[src/rtl/argmax_seq_ctrl_if.sv]
// Score-in / winner-out handshake bundle for the sequential argmax scheduler.
// The slave modport is the scheduler; the master modport is its environment.
interface argmax_seq_ctrl_if #(
   parameter int M  = 32,
   parameter int N  = 10,
   parameter int IW = $clog2(N)
);
   logic          in_valid;
   logic [M-1:0]  in_data;
   logic          in_ready;
   logic          out_valid;
   logic          out_ready;
   logic [N-1:0]  out_onehot;
   logic [IW-1:0] out_index;
   logic [M-1:0]  out_max;

   modport slave (
      input  in_valid, in_data, out_ready,
      output in_ready, out_valid, out_onehot, out_index, out_max
   );

   modport master (
      output in_valid, in_data, out_ready,
      input  in_ready, out_valid, out_onehot, out_index, out_max
   );
endinterface

[src/rtl/argmax_seq_ctrl.sv]
// Sequential argmax: one shared comparator scans N scores per frame, keeping a
// running max/index, then offers the winner as one-hot + index + score.
module argmax_seq_ctrl #(
   parameter int M      = 32,
   parameter int N      = 10,
   parameter int SIGNED = 1
) (
   input  logic              clk,
   input  logic              rst_n,
   input  logic              start,
   output logic              busy,
   argmax_seq_ctrl_if.slave  bus
);
   localparam int IW = $clog2(N);
   localparam logic [IW-1:0] LAST = IW'(N - 1);

   typedef enum logic [1:0] {IDLE, ACCUM, DONE} state_t;

   state_t        state_q, state_d;
   logic [IW-1:0] count_q;
   logic [IW-1:0] idx_q;
   logic [N-1:0]  onehot_q;
   logic [M-1:0]  max_q;
   logic          accept;
   logic          gt;

   always_comb begin
      gt = 1'b0;
      if (SIGNED != 0) gt = $signed(bus.in_data) > $signed(max_q);
      else             gt = bus.in_data > max_q;
   end

   always_ff @(posedge clk) begin
      if (!rst_n) state_q <= IDLE;
      else        state_q <= state_d;
   end

   always_comb begin
      state_d       = state_q;
      accept        = 1'b0;
      bus.in_ready  = 1'b0;
      bus.out_valid = 1'b0;
      busy          = 1'b0;
      unique case (state_q)
         IDLE: begin
            if (start) state_d = ACCUM;
         end
         ACCUM: begin
            bus.in_ready = 1'b1;
            busy         = 1'b1;
            accept       = bus.in_valid;
            if (accept && count_q == LAST) state_d = DONE;
         end
         DONE: begin
            bus.out_valid = 1'b1;
            busy          = 1'b1;
            if (bus.out_ready) state_d = IDLE;
         end
         default: state_d = IDLE;
      endcase
   end

   // Result registers double as outputs; they only move on accepts, so they
   // are frozen through DONE and keep the last winner while IDLE.
   always_ff @(posedge clk) begin
      if (!rst_n) begin
         count_q  <= '0;
         idx_q    <= '0;
         onehot_q <= '0;
         max_q    <= '0;
      end else if (state_q == IDLE && start) begin
         count_q <= '0;
      end else if (accept) begin
         count_q <= count_q + 1'b1;
         if (count_q == '0 || gt) begin
            max_q    <= bus.in_data;
            idx_q    <= count_q;
            onehot_q <= N'(1) << count_q;
         end
      end
   end

   assign bus.out_onehot = onehot_q;
   assign bus.out_index  = idx_q;
   assign bus.out_max    = max_q;
endmodule

[src/flat_wrapper.sv]
// flat-port wrapper written by rule: the top's interface ports become plain ports
module argmax_seq_ctrl_flat 
#(
   parameter int M      = 32,
   parameter int N      = 10,
   parameter int SIGNED = 1
)
  (clk, rst_n, start, busy, bus_in_valid, bus_in_data, bus_out_ready, bus_in_ready, bus_out_valid, bus_out_onehot, bus_out_index, bus_out_max);
  argmax_seq_ctrl_if #(.M(M), .N(N)) bus_i ();
  input  logic clk;
  input  logic rst_n;
  input  logic start;
  output logic busy;
  input wire logic [$bits(bus_i.in_valid)-1:0] bus_in_valid;
  input wire logic [$bits(bus_i.in_data)-1:0] bus_in_data;
  input wire logic [$bits(bus_i.out_ready)-1:0] bus_out_ready;
  output wire logic [$bits(bus_i.in_ready)-1:0] bus_in_ready;
  output wire logic [$bits(bus_i.out_valid)-1:0] bus_out_valid;
  output wire logic [$bits(bus_i.out_onehot)-1:0] bus_out_onehot;
  output wire logic [$bits(bus_i.out_index)-1:0] bus_out_index;
  output wire logic [$bits(bus_i.out_max)-1:0] bus_out_max;
  assign bus_i.in_valid = bus_in_valid;
  assign bus_i.in_data = bus_in_data;
  assign bus_i.out_ready = bus_out_ready;
  assign bus_in_ready = bus_i.in_ready;
  assign bus_out_valid = bus_i.out_valid;
  assign bus_out_onehot = bus_i.out_onehot;
  assign bus_out_index = bus_i.out_index;
  assign bus_out_max = bus_i.out_max;
  argmax_seq_ctrl #(.M(M), .N(N), .SIGNED(SIGNED)) u_core (.clk(clk), .rst_n(rst_n), .start(start), .busy(busy), .bus(bus_i));
endmodule
[config.mk]
export PLATFORM = ihp-sg13g2
export DESIGN_NAME = argmax_seq_ctrl_flat
export DESIGN_NICKNAME = d
export VERILOG_FILES = /design/src/rtl/argmax_seq_ctrl_if.sv /design/src/rtl/argmax_seq_ctrl.sv /design/src/flat_wrapper.sv
export SDC_FILE = /design/constraint.sdc
export NUM_CORES = 1
export LEC_CHECK = 0
export BUFFER_PORTS_ARGS = -buffer_cell sg13g2_buf_2
export CAP_MARGIN = 20
export CORE_AREA = 22 22 143 146
export CTS_BUF_LIST = sg13g2_buf_4 sg13g2_buf_8
export DETAILED_ROUTE_END_ITERATION = 8
export DIE_AREA = 0 0 165 168
export PLACE_DENSITY = 0.8
export SLEW_MARGIN = 10
export SYNTH_ARGS = -nofsm -noshare
export SYNTH_HDL_FRONTEND = slang
export SYNTH_SLANG_ARGS = --single-unit
[constraint.sdc]
create_clock -name clk -period 1.72 [get_ports clk]
set_clock_uncertainty 0.05 [all_clocks]
set_input_delay 0.344 -clock clk [delete_from_list [all_inputs] [get_ports clk]]
set_output_delay 0.344 -clock clk [all_outputs]
set_load 0.01 [all_outputs]
**Word level (Yosys, flattened, before mapping)**

Cells that the tools add are included.

- Bits in registers: 52
- Bits of input ports: 37
- Output and inout port bits: 49
- Logic and storage cells: 33

- Add/sub/neg operators: 1
- $lt $le $gt $ge: 1
- Eq/ne operators: 6
- Shifts and indexed selects: 1
- Multiplexer cells: 8
- Bitwise logic cells: 2
- Reductions and logical operators: 9

Operator list:

| cell | count |
|---|---|
| $gt A32 B32 Y1 | 1 |
| $shl A1 B4 Y10 const A | 1 |
| $mux W2 | 3 |
| $pmux W2 S3 | 1 |
| $reduce_and A3 Y1 | 2 |
| $add A4 B1 Y4 const B | 1 |
| $eq A4 B4 Y1 const B | 1 |
| $logic_not A4 Y1 | 1 |
| $mux W1 | 4 |
| $ne A2 B2 Y1 const B | 2 |
| $reduce_or A2 Y1 | 2 |
| $eq A2 B1 Y1 const B | 1 |
| $eq A2 B2 Y1 const B | 1 |
| $logic_and A1 B1 Y1 | 2 |
| $logic_not A2 Y1 | 1 |
| $ne A2 B1 Y1 const B | 1 |
| $not A1 Y1 | 2 |
| $logic_or A1 B1 Y1 | 1 |

**Logic depth before layout (Yosys ltp)**

Gate-level depths: netlist (run 1).

- Depth in word-level cells: 4
- Depth in mapped cells: 11
- Mapped depth without buffers: 8

**Worst setup path after synthesis (run 1)**

Ideal clock, no wire load.

- Kind: input to register
- Start point: input port bus_in_data[27]
- End point: register u_core.idx_q[1], in the netlist u_core.bus.out_index[1]
- Library setup time: 0.122 ns
- Arrival time: 1.570 ns
- Required time: 1.548 ns
- Path slack: -0.022 ns
- Stages: 10
- Path buffers: 2
- Path through: nor2b_1 or4_1 or4_1 nor4_2 o21ai_1 a21o_1 a21oi_2 buf_8 buf_16 mux2_1

- Word-level cells in the longest chain between the ends: 3

RTL lines:

| item | line | text |
|---|---|---|
| start, declared | flat_wrapper.sv:15 | `input wire logic [$bits(bus_i.in_data)-1:0] bus_in_data;` |
| $gt A32 B32 Y1 | argmax_seq_ctrl.sv:29 | `if (SIGNED != 0) gt = $signed(bus.in_data) > $signed(max_q);` |
| $logic_or A1 B1 Y1 | argmax_seq_ctrl.sv:75 | `if (count_q == '0 \|\| gt) begin` |
| $reduce_and A3 Y1 (no line) | - |  |
| end signal, assigned | argmax_seq_ctrl.sv:77 | `idx_q <= count_q;` |
| end, declared | argmax_seq_ctrl.sv:21 | `logic [IW-1:0] idx_q;` |

Every way passes these cells.
A chain may end at the register's enable or synchronous reset.

**Final worst setup path (run 1)**

- Start point: register u_core.max_q[26], in the netlist u_core.bus.out_max[26]
- End point: register u_core.max_q[12], in the netlist u_core.bus.out_max[12]

- Word-level cells in the longest chain between the ends: 3

RTL lines:

| item | line | text |
|---|---|---|
| start, declared | argmax_seq_ctrl.sv:23 | `logic [M-1:0] max_q;` |
| start signal, assigned | argmax_seq_ctrl.sv:76 | `max_q <= bus.in_data;` |
| $gt A32 B32 Y1 | argmax_seq_ctrl.sv:29 |  |
| $logic_or A1 B1 Y1 | argmax_seq_ctrl.sv:75 |  |
| $reduce_and A3 Y1 (no line) | - |  |

Every way passes these cells.

==> results of run 1 <==
cell usage after synthesis:
cell	n
nor2b_1	28
buf_2	1
nand2b_1	31
xnor2_1	13
nand4_1	10
a221oi_1	7
or2_1	3
buf_1	4
nand3_1	6
a21oi_2	1
buf_8	9
buf_4	1
or4_1	3
o21ai_1	33
mux2_2	4
and4_1	3
tiehi	1
buf_16	3
dfrbpq_1	52
a22oi_1	3
mux2_1	31
and2_1	67
nor2_1	16
nor3_1	7
a21oi_1	5
nor4_1	5
inv_1	15
inv_2	1
dlygate4sd2_1	3
or3_1	1
xor2_1	13
nand3b_1	1
nand2_1	20
a21o_1	2
nor4_2	1
cells by family after synthesis:
kind of cell    share of synthesized area
compound gates                    0.08014
xor+xnor                          0.05830
buf+inv                           0.08240
flops                              0.3935
mux                               0.09922
other cells                      0.001121
simple gates                       0.2853
state kept, by name, summed over array words and instances, names as in the netlist:
name                   cells
u_core.bus.out_index       4
u_core.bus.out_onehot     10
u_core.count_q             4
u_core.state_q             2
u_core.bus.out_max        32
worst min-delay path, delay by kind of cell (launching register included):
kind | cells | cell delay, ns
simple gates | 1 | 0.04
flops | 1 | 0.19
compound gates | 1 | 0.05
stage by stage:
stage,worst slack [ns],instance area [um2]
5_1_grt,-0.1234,8257
2_1_floorplan,0.005282,6844
4_1_cts,-0.01270,8023
3_3_place_gp,-0.2123,7773
3_5_place_dp,-0.2933,7773
6_report,-0.03601,8257
final timing paths:
path	from	to	slack (ns)	cells after the start
worst max-delay path	u_core.bus.out_max[26]	u_core.bus.out_max[12]	-0.04	11
worst max register to register	u_core.bus.out_max[26]	u_core.bus.out_max[12]	-0.04	11
worst min-delay path	u_core.bus.out_onehot[2]	u_core.bus.out_onehot[2]	0.25	2
worst min register to register	u_core.bus.out_onehot[2]	u_core.bus.out_onehot[2]	0.25	2
power breakdown:
group | internal, uW | total [uW] | switching, uW
sequential | 1680 | 1700 | 23.4
combinational | 202 | 389 | 188
clock | 200 | 477 | 276
per-layer routing:
metal	global-route usage	routed length [um]
Metal5	0	0
Metal4	0.003743	577
Metal3	0.1014	5860
Metal2	0.1821	7882
area by class of cell:
class	count	area share
Clock buffer	9	0.01582
Clock inverter	4	0.002637
Inverter	16	0.01077
Multi-Input combinational cell	314	0.4162
Sequential cell	52	0.3111
Tie cell	52	0.04570
Timing Repair Buffer	181	0.1978
layout by cell type, fill, tap and decap left out, drive strengths merged, types with 20 or more instances in the layout:
master	synthesis	routed
buf	18	190
and2	67	67
tiehi	1	52
dfrbpq	52	52
mux2	35	35
o21ai	33	33
nand2b	31	31
nor2b	28	28
inv	16	20
nand2	20	20
what timing repair did:
item / CTS / global route
resized for setup: 11 / 33
endpoints found under the setup margin: 40 / 46
pin swaps: 5 / 14
setup buffers: 5 / 11
==> results.cfg, run 1 <==
[run_status]
status = finished, violations left
violations = setup timing

[setup_path]
cp-start-kind = register
crit_chain = nor2b_1, or4_1, buf_1, buf_1, nor4_1, a221oi_1, a21o_1, a21oi_2, buf_2, buf_8, mux2_2
critPathSlowestCell = or4_1
critPathRequiredTime_ns = 1.80
critPathTopFamily = simple AND/OR/NAND/NOR gates
cpMostUsedCell = buf_1
critPathKind = register to register
arrival_ns = 1.84
slowest_delay_ns = 0.21
cp_num_buf_inv = 4
cp_max_fo = 7
end_kind = register

[floorplanning]
row_count = 32
die_x_um = 165
ios = 86
die_area_um2 = 27720
taps = 0
initial_core_util = 0.4442
die_h_um = 168
coreArea_um2 = 14570

[worst_hold_path]
min_path_type = register to register

[clocking]
h-tree-depth = 3
clk_latency_ns = 0.24
cts.path.max_buffers = 2
clockRootBuffer = buf_4
cts_tree = done
ctsHoldBuffers = 0
cts_made_buffers = 9
clk_pin_slew_worst_paths_ns = 0.05
clock_sinks = 52

[finish]
syn2layout_area_growth_pct = 27.55
final_cells = 628
antenna_cells = 0
fill_cells = 823
drive_above_1_share = 0.2213
nets = 663
multi_input_area_um2 = 3436
regArea_um2 = 2569
utilization = 0.5666

[yosys]
synth_top_cell_area_share = 0.3935
ys_ff_latch = 52
synthTopCellsByArea = dfrbpq_1, and2_1, mux2_1, o21ai_1, nand2b_1
synth_seq_area_share = 0.3935
syn_area_per_cell_um2 = 16.02
syn_area_um2 = 6474
synth_warnings = 1
syn_inst = 404
yosysTopAreaCell = dfrbpq_1
synth_cell_types = 35

[route]
drt_iter0_markers = 195
viasPerCell = 5.368
wl_per_cell_um = 22.80
drtPass1Iterations = 5
detail-route-antenna-nets = 0
drc = 0
vias = 3371
wirelength_mm = 14.32

[timing]
drv_fanout = 0
setup_ws_ns = -0.03601
fin_hold_ws_ns = 0.2491
rsz0062_at_grt = true
tns_ns = -0.5784
slew_headroom = 0.8796
drv_slew = 0
setup_viol = 30
finalCriticalPeriod_ns = 1.756
fmax_mhz = 569.5
final.period_utilization = 1.021
tightestPinTransition_ns = 0.3018
hold_viol_final = 0

[pwr]
p_per_area_nw_per_um2 = 311.2
irDropWorstVdd_mv = 3.369
finalPower_uw = 2570
p_leak_uw = 0.4417

[global_routing]
grt_pass1_vias = 3450
grtUsageTotal = 0.06958
grt_max_degree = 9
grt_pass1_wl_mm = 21.84
overflow = 0
antenna_found_initial = 0

[place]
placedCellCount = 599
portBuffers = 85
gp_congestion = 0.5280
dpl.hpwl_mm = 11.39

[flow_run]
drv_cap = 0
Power figures use the tool's default switching activity.
==> run 2, diff against run 1 <==
Settings changed: CTS_BUF_LIST sg13g2_buf_4 sg13g2_buf_8 to sg13g2_buf_16.
==> results.cfg, run 2 (synthesis results as in run 1) <==
[setup_path]
regToRegStartpoint = u_core.bus.out_max[27]
arrival_ns = 1.78
r2r_setup_slack_ns = -0.05
critPathKind = primary input to register
end_kind = register
critPathRequiredTime_ns = 1.72
reg2reg_to = u_core.bus.out_max[12]
cp-start-kind = primary input
cp-endpoint = u_core.bus.out_max[12]
r2r_cells = 11
crit_start = bus_in_data[27]
cp_max_fo = 7

[place]
pre_cts_ws_ns = -0.2933
post_dp_cell_area_um2 = 7773
gp_congestion = 0.5280
placedCellCount = 599
dpl.hpwl_mm = 11.39
portBuffers = 85

[finish]
final_cell_mix = buf_2, buf_1, and2_1
layout_commonest_cell = buf_2
nets = 659
largest_register_ffs = 32
drive_above_1_share = 0.2115
fin_area_um2 = 8562
antenna_cells = 0
final_cells = 624
syn2layout_area_growth_pct = 32.26

[worst_hold_path]
min_path_type = register to register
min_delay_path_depth = 2
min_from = u_core.bus.out_onehot[2]

[pwr]
irDropWorstVdd_mv = 6.003
finalPower_uw = 3241
p_seq_frac = 0.529
p_sw_uw = 577.5
p_leak_uw = 0.4351
cellInternalPower_uw = 2663
p_sw_frac = 0.1782
comb_power_share = 0.121
p_per_area_nw_per_um2 = 378.5
pwr-share-clk = 0.350

[route]
detail-route-antenna-nets = 0
vias = 3357
drtPass1Iterations = 4
wl_per_cell_um = 22.74
wirelength_mm = 14.19
viasPerCell = 5.380
drt_iter0_markers = 212
drc = 0

[timing]
finalCriticalPeriod_ns = 1.786
drv_fanout = 0
slew_headroom = 0.8843
setup_viol = 39
rsz0062_at_grt = true
hold_viol_final = 0
final.period_utilization = 1.039
fmax_mhz = 559.8
tightestPinTransition_ns = 0.2902
drv_slew = 0
setup_ws_ns = -0.06647

[floorplanning]
die_h_um = 168
coreArea_um2 = 14570
initial_core_util = 0.4442
row_count = 32
die_area_um2 = 27720
ios = 86
die_x_um = 165
taps = 0

[run_status]
status = finished, violations left
violations = setup timing

[clocking]
clk_latency_ns = 0.16
ctsHoldBuffers = 0
cts_tree = done
cts_made_buffers = 9
clock_sinks = 52
clk_pin_slew_worst_paths_ns = 0.02
cts.path.max_buffers = 2
clockRootBuffer = buf_16
h-tree-depth = 3

[global_routing]
grt_pass1_wl_mm = 21.82
grtUsageTotal = 0.06929
antenna_found_initial = 0
grt_pass1_vias = 3447
grt_max_degree = 9
overflow = 0

[flow_run]
drv_cap = 0
run 2: power by group through the flow:
stage | combinational, uW | clock [uW] | sequential [uW]
after global routing | 427 | 1190 | 1720
after detailed placement | 350 | 0 | 1720
after CTS | 364 | 1150 | 1710
final | 392 | 1140 | 1710
after floorplan | 230 | 0 | 1730
after global placement | 340 | 0 | 1720
run 2: final cells by class:
type                    instances  area, um2
clock inverters                 4      21.77
repair buffers                177       1658
clock buffers                   9      408.2
flip-flops and latches         52       2560
fillers                       784       6011
tie cells                      52      377.4
multi-input cells             314       3447
inverters                      16      88.91
run 2: through the flow:
step,util,hold WS [ns],TNS [ns]
after global routing,0.5875,0.2561,-4.025
after global placement,0.5334,0.2286,-8.391
after detailed placement,0.5334,0.2391,-11.39
after CTS,0.5706,0.2472,-0.1039
final,0.5875,0.2439,-1.681
after floorplan,-,0.2110,0
run 2: what timing repair did:
item                                   in CTS  in global routing
endpoints found under the hold margin       0                  0
pin swaps                                   6                  8
setup endpoints to repair                  39                 46
cloned                                      0                  0
setup buffers                               4                  9
resized for setup                          12                 31
run 2: worst max-delay path, stage by stage:
cell	delay, ns
buf_2	0.06
nor2b_2	0.03
or4_1	0.21
buf_1	0.07
buf_1	0.07
nor4_1	0.19
a221oi_1	0.16
a21o_1	0.15
a21oi_2	0.12
buf_2	0.12
buf_8	0.09
mux2_2	0.17
run 2: how the worst min path moves through the flow:
stage / to / slack [ns]
final: u_core.bus.out_onehot[2] / 0.24
after global routing: u_core.state_q[0] / 0.26
after CTS: u_core.state_q[0] / 0.25
after detailed placement: u_core.state_q[0] / 0.24
after global placement: u_core.state_q[0] / 0.23
after floorplan: u_core.state_q[0] / 0.21
run 2: metal layers:
| metal | wire length (um) | global-route usage |
|---|---|---|
| Metal3 | 5956 | 0.1048 |
| Metal4 | 343 | 0.001465 |
| Metal2 | 7889 | 0.1787 |
| Metal5 | 0 | 0 |
==> run 3, diff against run 2 <==
Settings changed: PLACE_DENSITY 0.8 to 0.77, SETUP_SLACK_MARGIN set to 0.1.
Clock period 1.72 ns to 1.7 ns, I/O delays scaled along.
==> results.cfg, run 3 (synthesis results as in run 1) <==
[route]
drt_iter0_markers = 162
viasPerCell = 5.301
wirelength_mm = 14.47
vias = 3345
drc = 0
detail-route-antenna-nets = 0
drtPass1Iterations = 4
wl_per_cell_um = 22.94

[timing]
drv_slew = 0
final.period_utilization = 1.036
hold_viol_final = 0
setup_viol = 43
finalCriticalPeriod_ns = 1.761
slew_headroom = 0.8922
fin_hold_ws_ns = 0.2397
fmax_mhz = 568.0
rsz0062_at_grt = true
setup_ws_ns = -0.06060
tightestPinTransition_ns = 0.2704
drv_fanout = 0

[setup_path]
r2r_cells = 10
critPathKind = primary input to register
slowest_delay_ns = 0.25
reg2reg_to = u_core.bus.out_index[2]
critPathSlowestCell = or4_1
arrival_ns = 1.75
regToRegStartpoint = u_core.bus.out_max[29]
critPathRequiredTime_ns = 1.69
end_kind = register
r2r_setup_slack_ns = -0.05
cp_max_fo = 8
cp-start-kind = primary input
crit_chain = buf_2, nor2b_2, or4_1, or4_1, nor4_2, o21ai_1, a21o_1, a21oi_2, buf_2, buf_8, mux2_1

[run_status]
status = finished, violations left
violations = setup timing

[flow_run]
drv_cap = 0

[worst_hold_path]
min_path_type = register to register
hold_end = u_core.state_q[0]
min_from = u_core.state_q[1]
min_delay_path_depth = 1

[finish]
final_cells = 631
layout_commonest_cell = buf_2
syn2layout_area_growth_pct = 34.22
final_cell_mix = buf_2, buf_1, and2_1
utilization = 0.5962
largest_register_ffs = 32
antenna_cells = 0
drive_above_1_share = 0.1997
nets = 666

[global_routing]
antenna_found_initial = 0
grt_pass1_vias = 3288
grt_max_degree = 9
grt_pass1_wl_mm = 21.99
overflow = 0
grtUsageTotal = 0.07091

[place]
placedCellCount = 600
portBuffers = 85
gp_congestion = 0.5029
dpl.hpwl_mm = 11.23

[floorplanning]
die_area_um2 = 27720
ios = 86
die_h_um = 168
taps = 0
row_count = 32
die_x_um = 165
coreArea_um2 = 14570
initial_core_util = 0.4442

[clocking]
cts.path.max_buffers = 2
clk_latency_ns = 0.17
clk_pin_slew_worst_paths_ns = 0.02
clock_sinks = 52
h-tree-depth = 3
ctsHoldBuffers = 0
cts_tree = done
clockRootBuffer = buf_16
cts_made_buffers = 9

[pwr]
p_leak_uw = 0.4265
p_per_area_nw_per_um2 = 379.8
finalPower_uw = 3300
irDropWorstVdd_mv = 6.388
## run 3: worst max-delay path, delay by kind of cell
family	cells	cell delay, ns
and+or+nand+nor	4	0.63
AOI/OAI and AO/OA	3	0.33
buffers and inverters	3	0.29
muxes	1	0.16
## run 3: metrics by stage
| step | setup WS [ns] | TNS, ns | instance area (um2) |
|---|---|---|---|
| 2_1_floorplan | 0.003614 | 0 | 6844 |
| 3_5_place_dp | -0.2646 | -10.88 | 7880 |
| 4_1_cts | -0.02339 | -0.3302 | 8593 |
| 3_3_place_gp | -0.1705 | -6.174 | 7880 |
| 6_report | -0.06060 | -1.647 | 8689 |
| 5_1_grt | -0.1321 | -4.959 | 8689 |
## run 3: routing by layer
metal   share of wire  track usage  wire, um  up-vias
Metal1              -            -         -     1799
Metal2           0.56       0.1922      8069     1448
Metal3           0.40       0.1008      5852       98
Metal4          0.038    0.0003255       551        0
Metal5              0            0         0        -
## run 3: timing repair
action                     4_1_cts  5_1_grt
setup endpoints to repair       46       46
setup buffers                   15        3
pin swaps                       24        5
cloned                           0        0
resized for setup               16        9
## run 3: power breakdown
group,internal (uW),total [uW],switching [uW]
Sequential,1710,1730,23.8
Combinational,223,418,194
Clock,777,1150,374
Total,2710,3300,592
## run 3: layout make-up
type	instances	area (um2)
flip-flops and latches	52	2553
clock inverters	4	21.77
clock buffers	9	408.2
multi-input cells	314	3431
inverters	16	88.91
repair buffers	184	1809
tie cells	52	377.4
fillers	784	5884
## run 3: worst max path at each step
stage                                 from                  endpoint  slack, ns  cells past startpoint
floorplan                  bus_in_data[30]   u_core.bus.out_index[1]      0.004                     10
global placement            bus_in_data[8]  u_core.bus.out_onehot[4]      -0.17                     12
detailed placement         bus_in_data[25]    u_core.bus.out_max[20]      -0.26                     11
CTS                 u_core.bus.out_max[27]    u_core.bus.out_max[31]      -0.02                     10
global route        u_core.bus.out_max[29]    u_core.bus.out_max[25]      -0.13                     10
finish                     bus_in_data[29]   u_core.bus.out_index[2]      -0.06                     11
